**config.mk**
```make
export PLATFORM = ihp-sg13g2
export DESIGN_NAME = rk4_tx_framer_flat
export DESIGN_NICKNAME = d
export VERILOG_FILES = /design/src/rtl/rk4_tx_framer_if.sv /design/src/rtl/rk4_tx_framer.sv /design/src/flat_wrapper.sv
export SDC_FILE = /design/constraint.sdc
export NUM_CORES = 1
export LEC_CHECK = 0
export BUFFER_PORTS_ARGS = -buffer_cell sg13g2_buf_2
export CAP_MARGIN = 30
export CORE_MARGIN = 25
export CORE_UTILIZATION = 50
export DETAILED_ROUTE_END_ITERATION = 7
export GPL_TIMING_DRIVEN = 0
export PLACE_DENSITY = 0.73
export SETUP_SLACK_MARGIN = 0.2
export SLEW_MARGIN = 30
export SYNTH_ARGS = -nofsm -noshare
export SYNTH_HDL_FRONTEND = slang
export SYNTH_SLANG_ARGS = --single-unit
```
**constraint.sdc**
```tcl
create_clock -name clk -period 1.1 [get_ports clk]
set_input_delay 0.165 -clock clk [delete_from_list [all_inputs] [get_ports clk]]
set_output_delay 0.165 -clock clk [all_outputs]
set_load 0.02 [all_outputs]
```
**src/rtl/rk4_tx_framer_if.sv**
```systemverilog
// Handshake bundle between the RK4 solver, the record framer and uart_tx.
// Transfers: rec_valid&&rec_ready pushes a record, tx_valid is a one-cycle byte strobe, eos_ready pulses on the marker's last byte.
interface rk4_tx_framer_if;
    logic        rec_valid;
    logic [31:0] rec_ti;
    logic [31:0] rec_yi;
    logic        rec_ready;
    logic        eos_valid;
    logic        eos_ready;
    logic        tx_valid;
    logic [7:0]  tx_data;
    logic        tx_ready;

    // Environment side: drives records, end-of-stream requests and uart_tx readiness.
    modport master (
        output rec_valid, rec_ti, rec_yi, eos_valid, tx_ready,
        input  rec_ready, eos_ready, tx_valid, tx_data
    );

    // Framer side.
    modport slave (
        input  rec_valid, rec_ti, rec_yi, eos_valid, tx_ready,
        output rec_ready, eos_ready, tx_valid, tx_data
    );
endinterface

```
**src/rtl/rk4_tx_framer.sv**
```systemverilog
// Buffers (ti, yi) records in a FIFO and serialises them little-endian onto uart_tx, then an end-of-stream marker.
// Optional macro RK4_FRAMER_CSUM_EN appends an XOR checksum byte to every record.
module rk4_tx_framer #(
    parameter int          FIFO_DEPTH = 4,
    parameter logic [31:0] MARKER     = 32'hDEADBEEF
) (
    input  logic                          clk,
    input  logic                          rst,
    rk4_tx_framer_if.slave                bus,
    output logic [$clog2(FIFO_DEPTH):0]   fifo_count,
    output logic [2:0]                    o_dbg_state
);
    localparam int PTR_W = $clog2(FIFO_DEPTH);
    localparam int CNT_W = PTR_W + 1;
`ifdef RK4_FRAMER_CSUM_EN
    localparam int          SHIFT_W   = 72;
    localparam logic [3:0]  REC_BYTES = 4'd9;
`else
    localparam int          SHIFT_W   = 64;
    localparam logic [3:0]  REC_BYTES = 4'd8;
`endif

    typedef enum logic [2:0] {
        S_IDLE      = 3'd0,
        S_LOAD      = 3'd1,
        S_SEND      = 3'd2,
        S_GAP       = 3'd3,
        S_MARK_LOAD = 3'd4,
        S_MARK_SEND = 3'd5,
        S_MARK_GAP  = 3'd6
    } state_t;

    state_t              r_state;
    state_t              w_state_next;
    logic [63:0]         r_mem [FIFO_DEPTH];
    logic [PTR_W-1:0]    r_wr_ptr;
    logic [PTR_W-1:0]    r_rd_ptr;
    logic [CNT_W-1:0]    r_count;
    logic [CNT_W-1:0]    w_count_next;
    logic                r_rec_ready;
    logic [SHIFT_W-1:0]  r_shift;
    logic [3:0]          r_byte_cnt;
    logic                w_push;
    logic                w_pop;
    logic                w_issue;
    logic [63:0]         w_head;
    logic [SHIFT_W-1:0]  w_load_word;

    // rec_ready is registered from the post-update count, so a pop never opens a slot in the same cycle.
    assign bus.rec_ready = r_rec_ready && !rst;
    assign w_push        = bus.rec_valid && bus.rec_ready;
    assign w_pop         = (r_state == S_LOAD);
    assign w_head        = r_mem[r_rd_ptr];
    assign fifo_count    = r_count;
    assign o_dbg_state   = r_state;

`ifdef RK4_FRAMER_CSUM_EN
    logic [7:0] w_csum;
    always_comb begin
        w_csum = 8'h00;
        for (int i = 0; i < 8; i++) begin
            w_csum = w_csum ^ w_head[8*i +: 8];
        end
    end
    assign w_load_word = {w_csum, w_head};
`else
    assign w_load_word = w_head;
`endif

    always_comb begin
        w_count_next = r_count;
        if (w_push && !w_pop) begin
            w_count_next = r_count + 1'b1;
        end else if (!w_push && w_pop) begin
            w_count_next = r_count - 1'b1;
        end
    end

    always_ff @(posedge clk) begin
        if (w_push) begin
            r_mem[r_wr_ptr] <= {bus.rec_yi, bus.rec_ti};
        end
    end

    always_ff @(posedge clk) begin
        if (rst) begin
            r_wr_ptr    <= '0;
            r_rd_ptr    <= '0;
            r_count     <= '0;
            r_rec_ready <= 1'b1;
        end else begin
            if (w_push) begin
                r_wr_ptr <= r_wr_ptr + 1'b1;
            end
            if (w_pop) begin
                r_rd_ptr <= r_rd_ptr + 1'b1;
            end
            r_count     <= w_count_next;
            r_rec_ready <= (w_count_next != CNT_W'(FIFO_DEPTH));
        end
    end

    always_ff @(posedge clk) begin
        if (rst) begin
            r_state <= S_IDLE;
        end else begin
            r_state <= w_state_next;
        end
    end

    // Records win over end-of-stream in IDLE, so the marker never lands inside or ahead of buffered data.
    always_comb begin
        w_state_next = r_state;
        w_issue      = 1'b0;
        case (r_state)
            S_IDLE: begin
                if (r_count != '0) begin
                    w_state_next = S_LOAD;
                end else if (bus.eos_valid) begin
                    w_state_next = S_MARK_LOAD;
                end
            end
            S_LOAD: w_state_next = S_SEND;
            S_SEND: begin
                if (bus.tx_ready) begin
                    w_issue      = 1'b1;
                    w_state_next = S_GAP;
                end
            end
            S_GAP: w_state_next = (r_byte_cnt != 4'd0) ? S_SEND : S_IDLE;
            S_MARK_LOAD: w_state_next = S_MARK_SEND;
            S_MARK_SEND: begin
                if (bus.tx_ready) begin
                    w_issue      = 1'b1;
                    w_state_next = (r_byte_cnt == 4'd1) ? S_IDLE : S_MARK_GAP;
                end
            end
            S_MARK_GAP: w_state_next = (r_byte_cnt != 4'd0) ? S_MARK_SEND : S_IDLE;
            default: w_state_next = S_IDLE;
        endcase
    end

    always_ff @(posedge clk) begin
        if (rst) begin
            r_shift    <= '0;
            r_byte_cnt <= 4'd0;
        end else begin
            case (r_state)
                S_LOAD: begin
                    r_shift    <= w_load_word;
                    r_byte_cnt <= REC_BYTES;
                end
                S_MARK_LOAD: begin
                    r_shift    <= {{(SHIFT_W-32){1'b0}}, MARKER};
                    r_byte_cnt <= 4'd4;
                end
                S_SEND, S_MARK_SEND: begin
                    if (w_issue) begin
                        r_shift    <= r_shift >> 8;
                        r_byte_cnt <= r_byte_cnt - 4'd1;
                    end
                end
                default: ;
            endcase
        end
    end

    assign bus.tx_valid  = w_issue && !rst;
    assign bus.tx_data   = bus.tx_valid ? r_shift[7:0] : 8'h00;
    assign bus.eos_ready = bus.tx_valid && (r_state == S_MARK_SEND) && (r_byte_cnt == 4'd1);
endmodule

```
**src/flat_wrapper.sv**
```systemverilog
// flat-port wrapper written by rule: the top's interface ports become plain ports
module rk4_tx_framer_flat 
#(
    parameter int          FIFO_DEPTH = 4,
    parameter logic [31:0] MARKER     = 32'hDEADBEEF
)
  (clk, rst, fifo_count, o_dbg_state, bus_rec_valid, bus_rec_ti, bus_rec_yi, bus_eos_valid, bus_tx_ready, bus_rec_ready, bus_eos_ready, bus_tx_valid, bus_tx_data);
  rk4_tx_framer_if bus_i ();
  input  logic clk;
  input  logic rst;
  output logic [$clog2(FIFO_DEPTH):0] fifo_count;
  output logic [2:0] o_dbg_state;
  input wire logic [$bits(bus_i.rec_valid)-1:0] bus_rec_valid;
  input wire logic [$bits(bus_i.rec_ti)-1:0] bus_rec_ti;
  input wire logic [$bits(bus_i.rec_yi)-1:0] bus_rec_yi;
  input wire logic [$bits(bus_i.eos_valid)-1:0] bus_eos_valid;
  input wire logic [$bits(bus_i.tx_ready)-1:0] bus_tx_ready;
  output wire logic [$bits(bus_i.rec_ready)-1:0] bus_rec_ready;
  output wire logic [$bits(bus_i.eos_ready)-1:0] bus_eos_ready;
  output wire logic [$bits(bus_i.tx_valid)-1:0] bus_tx_valid;
  output wire logic [$bits(bus_i.tx_data)-1:0] bus_tx_data;
  assign bus_i.rec_valid = bus_rec_valid;
  assign bus_i.rec_ti = bus_rec_ti;
  assign bus_i.rec_yi = bus_rec_yi;
  assign bus_i.eos_valid = bus_eos_valid;
  assign bus_i.tx_ready = bus_tx_ready;
  assign bus_rec_ready = bus_i.rec_ready;
  assign bus_eos_ready = bus_i.eos_ready;
  assign bus_tx_valid = bus_i.tx_valid;
  assign bus_tx_data = bus_i.tx_data;
  rk4_tx_framer #(.FIFO_DEPTH(FIFO_DEPTH), .MARKER(MARKER)) u_core (.clk(clk), .rst(rst), .bus(bus_i), .fifo_count(fifo_count), .o_dbg_state(o_dbg_state));
endmodule
```
==> impl_metrics.json <==
{
  "cellPowerDensity_mw_per_mm2": 1260,
  "worst_slack_ns": -0.498,
  "grt-busiest-layer": "Metal2",
  "first_pass_iters": 4,
  "worst_pin_slew_ns": 0.268,
  "ys_types": 33,
  "clkTransAtPathRegs_ns": 0.03,
  "crit_top_cell": "buf_8",
  "hold_viol": 0,
  "path_buf_inv": 6,
  "timing.final.crit_share_pct": 145,
  "grt_pass1_wl_mm": 81.6,
  "setup_viol": 337,
  "grtUsagemetal2_pct": 20.4,
  "antenna_found_initial": 0,
  "r2r_setup_slack_ns": -0.42,
  "clock_latency_ns": 0.32,
  "final_max_slew_viol_count": 0,
  "synth_cells": 1073,
  "synth_ff_type": "dfrbpq_1",
  "path_class": "flop to output pin",
  "ys_seq_elements": 337,
  "gp_congestion": 0.484,
  "cp-start-kind": "flop",
  "grt_max_degree": 9,
  "dieWidth_um": 289,
  "route.detailed.drc": 0,
  "num-fill-cells": 2110,
  "max_slew_margin_pct": 89.3,
  "n_tap_cell": 0,
  "place_ws_ns": -1.25,
  "final_core_util_pct": 71.3,
  "finClkSkew_ns": 0.00880,
  "post_drt_wl_per_cell_um": 34.5,
  "crit_chain": "buf_16, nor2b_2, buf_8, a22oi_1, buf_4, buf_8, nor2_2, buf_8, and2_2, buf_8",
  "tns_ns": -52.57,
  "core_mm2": 0.0558,
  "crit_family": "buffers and inverters",
  "cp.required_ns": 0.94,
  "die_area_mm2": 0.0834,
  "end_kind": "output pin",
  "ctsLongestPathBuffers": 3,
  "synth_area_mm2": 0.0285,
  "start_util_pct": 51.1,
  "cp_max_fo": 8,
  "grt_overflow": 0,
  "ir_worst_vdd_v": 0.0169,
  "routed_via_density": 6.04,
  "num_vias": 10600,
  "fin_area_mm2": 0.0398,
  "slowest_delay_ns": 0.21,
  "arrival_ns": 1.43,
  "drt_wl_total_mm": 60.2,
  "place_area_mm2": 0.0327,
  "cts.sinks": 337,
  "syn2layout_area_growth_pct": 39.5,
  "rsz0062_at_grt": "true",
  "nets": 1810,
  "outcome": "finished with violations",
  "htree_levels": 3,
  "n_antenna_cell": 0,
  "rows": 62,
  "use_metal3_pct": 13.5,
  "cts_buffers": 52,
  "antenna_left": 0,
  "drive_gt1_share_pct": 23.5,
  "yosys_warnings": 1,
  "failed_checks": "negative setup slack",
  "use_metal4_pct": 0.348,
  "grt_pass1_vias": 10700,
  "holdWs_ns": 0.0552,
  "placement.io_buffers": 83,
  "dp_hpwl_mm": 40.6,
  "hold_class": "input port to flop",
  "boundaryPins": 86,
  "fmax_ghz": 0.626,
  "placed_cells": 1572,
  "clock_tree.root_cell": "buf_8",
  "p_total_mw": 50.2,
  "first_iter_violations": 529,
  "synth.avg_cell_area_um2": 26.6,
  "layoutNonFillerInstCount": 1746,
  "cts_tree": "built",
  "grt_usage_pct": 8.40,
  "die_h_um": 289,
  "crit_slowest_cell": "dfrbpq_2",
  "p_leak_nw": 1460,
  "drv_fanout": 0,
  "maxCapViolations": 0,
  "yosysSeqAreaShare_pct": 57.9,
  "min_period_ns": 1.60
}
-- worst reg2reg max path: cells and delay by family (launching register included) --
kind	cells	stage delay, ns
buffers and inverters	9	0.73
AOI/OAI and AO/OA	3	0.26
DFF	1	0.21
and+or+nand+nor	2	0.17
-- registers in the layout, indices dropped and copies added (netlist names), named ones only --
| signal | count |
|---|---|
| u_core.fifo_count | 3 |
| u_core.o_dbg_state | 3 |
| u_core.r_byte_cnt | 4 |
| u_core.r_mem | 256 |
| u_core.r_rd_ptr | 2 |
| u_core.r_rec_ready | 1 |
| u_core.r_shift | 64 |
| u_core.r_wr_ptr | 2 |
-- cell families (layout without fill, tap and decap cells) --
kind of cell	after synthesis	after routing	share of synthesized area, %
mux	323	323	25.0
other cells	1	337	0.0255
compound gates	191	191	6.64
buf+inv	110	447	6.84
flops	337	337	57.9
xor+xnor	7	7	0.356
simple gates	104	104	3.20
-- layer usage --
metal	vias up	wire length, um
Metal5	-	72
Metal4	7	2130
Metal3	260	25100
Metal2	4961	32900
Metal1	5323	-
-- layout by cell type (no fill, tap or decap), types with 2 or more instances in the layout --
master / count
a21o_1: 2
a21oi_1: 56
a21oi_2: 16
a221oi_1: 15
a22oi_1: 37
and2_1: 2
and2_2: 10
buf_1: 66
buf_16: 142
buf_2: 96
buf_4: 18
buf_8: 103
dfrbpq_1: 333
dfrbpq_2: 4
inv_1: 20
mux2_1: 259
mux4_1: 64
nand2_1: 11
nand2_2: 3
nand2b_1: 15
nand3_1: 12
nand3b_1: 4
nor2_1: 25
nor2_2: 9
nor2b_1: 2
nor2b_2: 3
nor3_2: 4
o21ai_1: 65
tiehi: 337
xnor2_1: 5
xor2_1: 2
-- cell type report --
type                            instances  area, um2  area share, %
Buffer                                 90       2520           6.33
Clock buffer                           58       2430           6.12
Clock inverter                          1       5.44         0.0137
Inverter                               20        111          0.278
Multi-Input combinational cell        625      10200           25.7
Sequential cell                       337      16500           41.5
Tie cell                              337       2450           6.15
Timing Repair Buffer                  278       5540           13.9
-- synthesized netlist by cell type, types with 2 or more instances --
master    count  share of area, %
dfrbpq_1    337                58
mux2_1      259                16
a21oi_1      71               2.3
o21ai_1      65               2.1
mux4_1       64               8.6
a22oi_1      37               1.4
buf_8        33               2.7
nor2_1       30              0.76
inv_1        19              0.36
buf_1        16              0.41
a221oi_1     15              0.76
buf_2        15              0.48
nand2b_1     15              0.48
buf_16       14               2.2
nand2_1      14              0.36
and2_1       12              0.38
buf_4        12              0.61
nand3_1      12              0.38
xnor2_1       5              0.25
nand3b_1      4              0.18
nor2_2        4              0.15
nor2b_1       3             0.095
nor3_1        3             0.095
a21o_1        2             0.089
nor2b_2       2             0.089
nor3_2        2              0.11
xor2_1        2              0.10
-- final timing paths --
| check | startpoint | to | cells past startpoint |
|---|---|---|---|
| worst max-delay path | u_core.o_dbg_state[0] | bus_tx_data[5] | 10 |
| worst min-delay path | bus_rec_ti[31] | u_core.r_mem[2][31] | 2 |
| worst max register to register | u_core.o_dbg_state[0] | u_core.r_shift[18] | 14 |
| worst min register to register | u_core.r_shift[63] | u_core.r_shift[63] | 2 |
-- where the power goes --
part	internal [mW]	switching (mW)
clock	7.04	3.72
sequential	22.2	1.47
combinational	9.53	6.19
total	38.8	11.4
-- repair_timing --
action	in CTS	in global routing
setup buffers	27	87
hold buffers	1	0
endpoints found under the setup margin	346	349
pin swaps	5	58
resized for setup	187	231
endpoints found under the hold margin	1	0
Power figures use the tool's default switching activity.
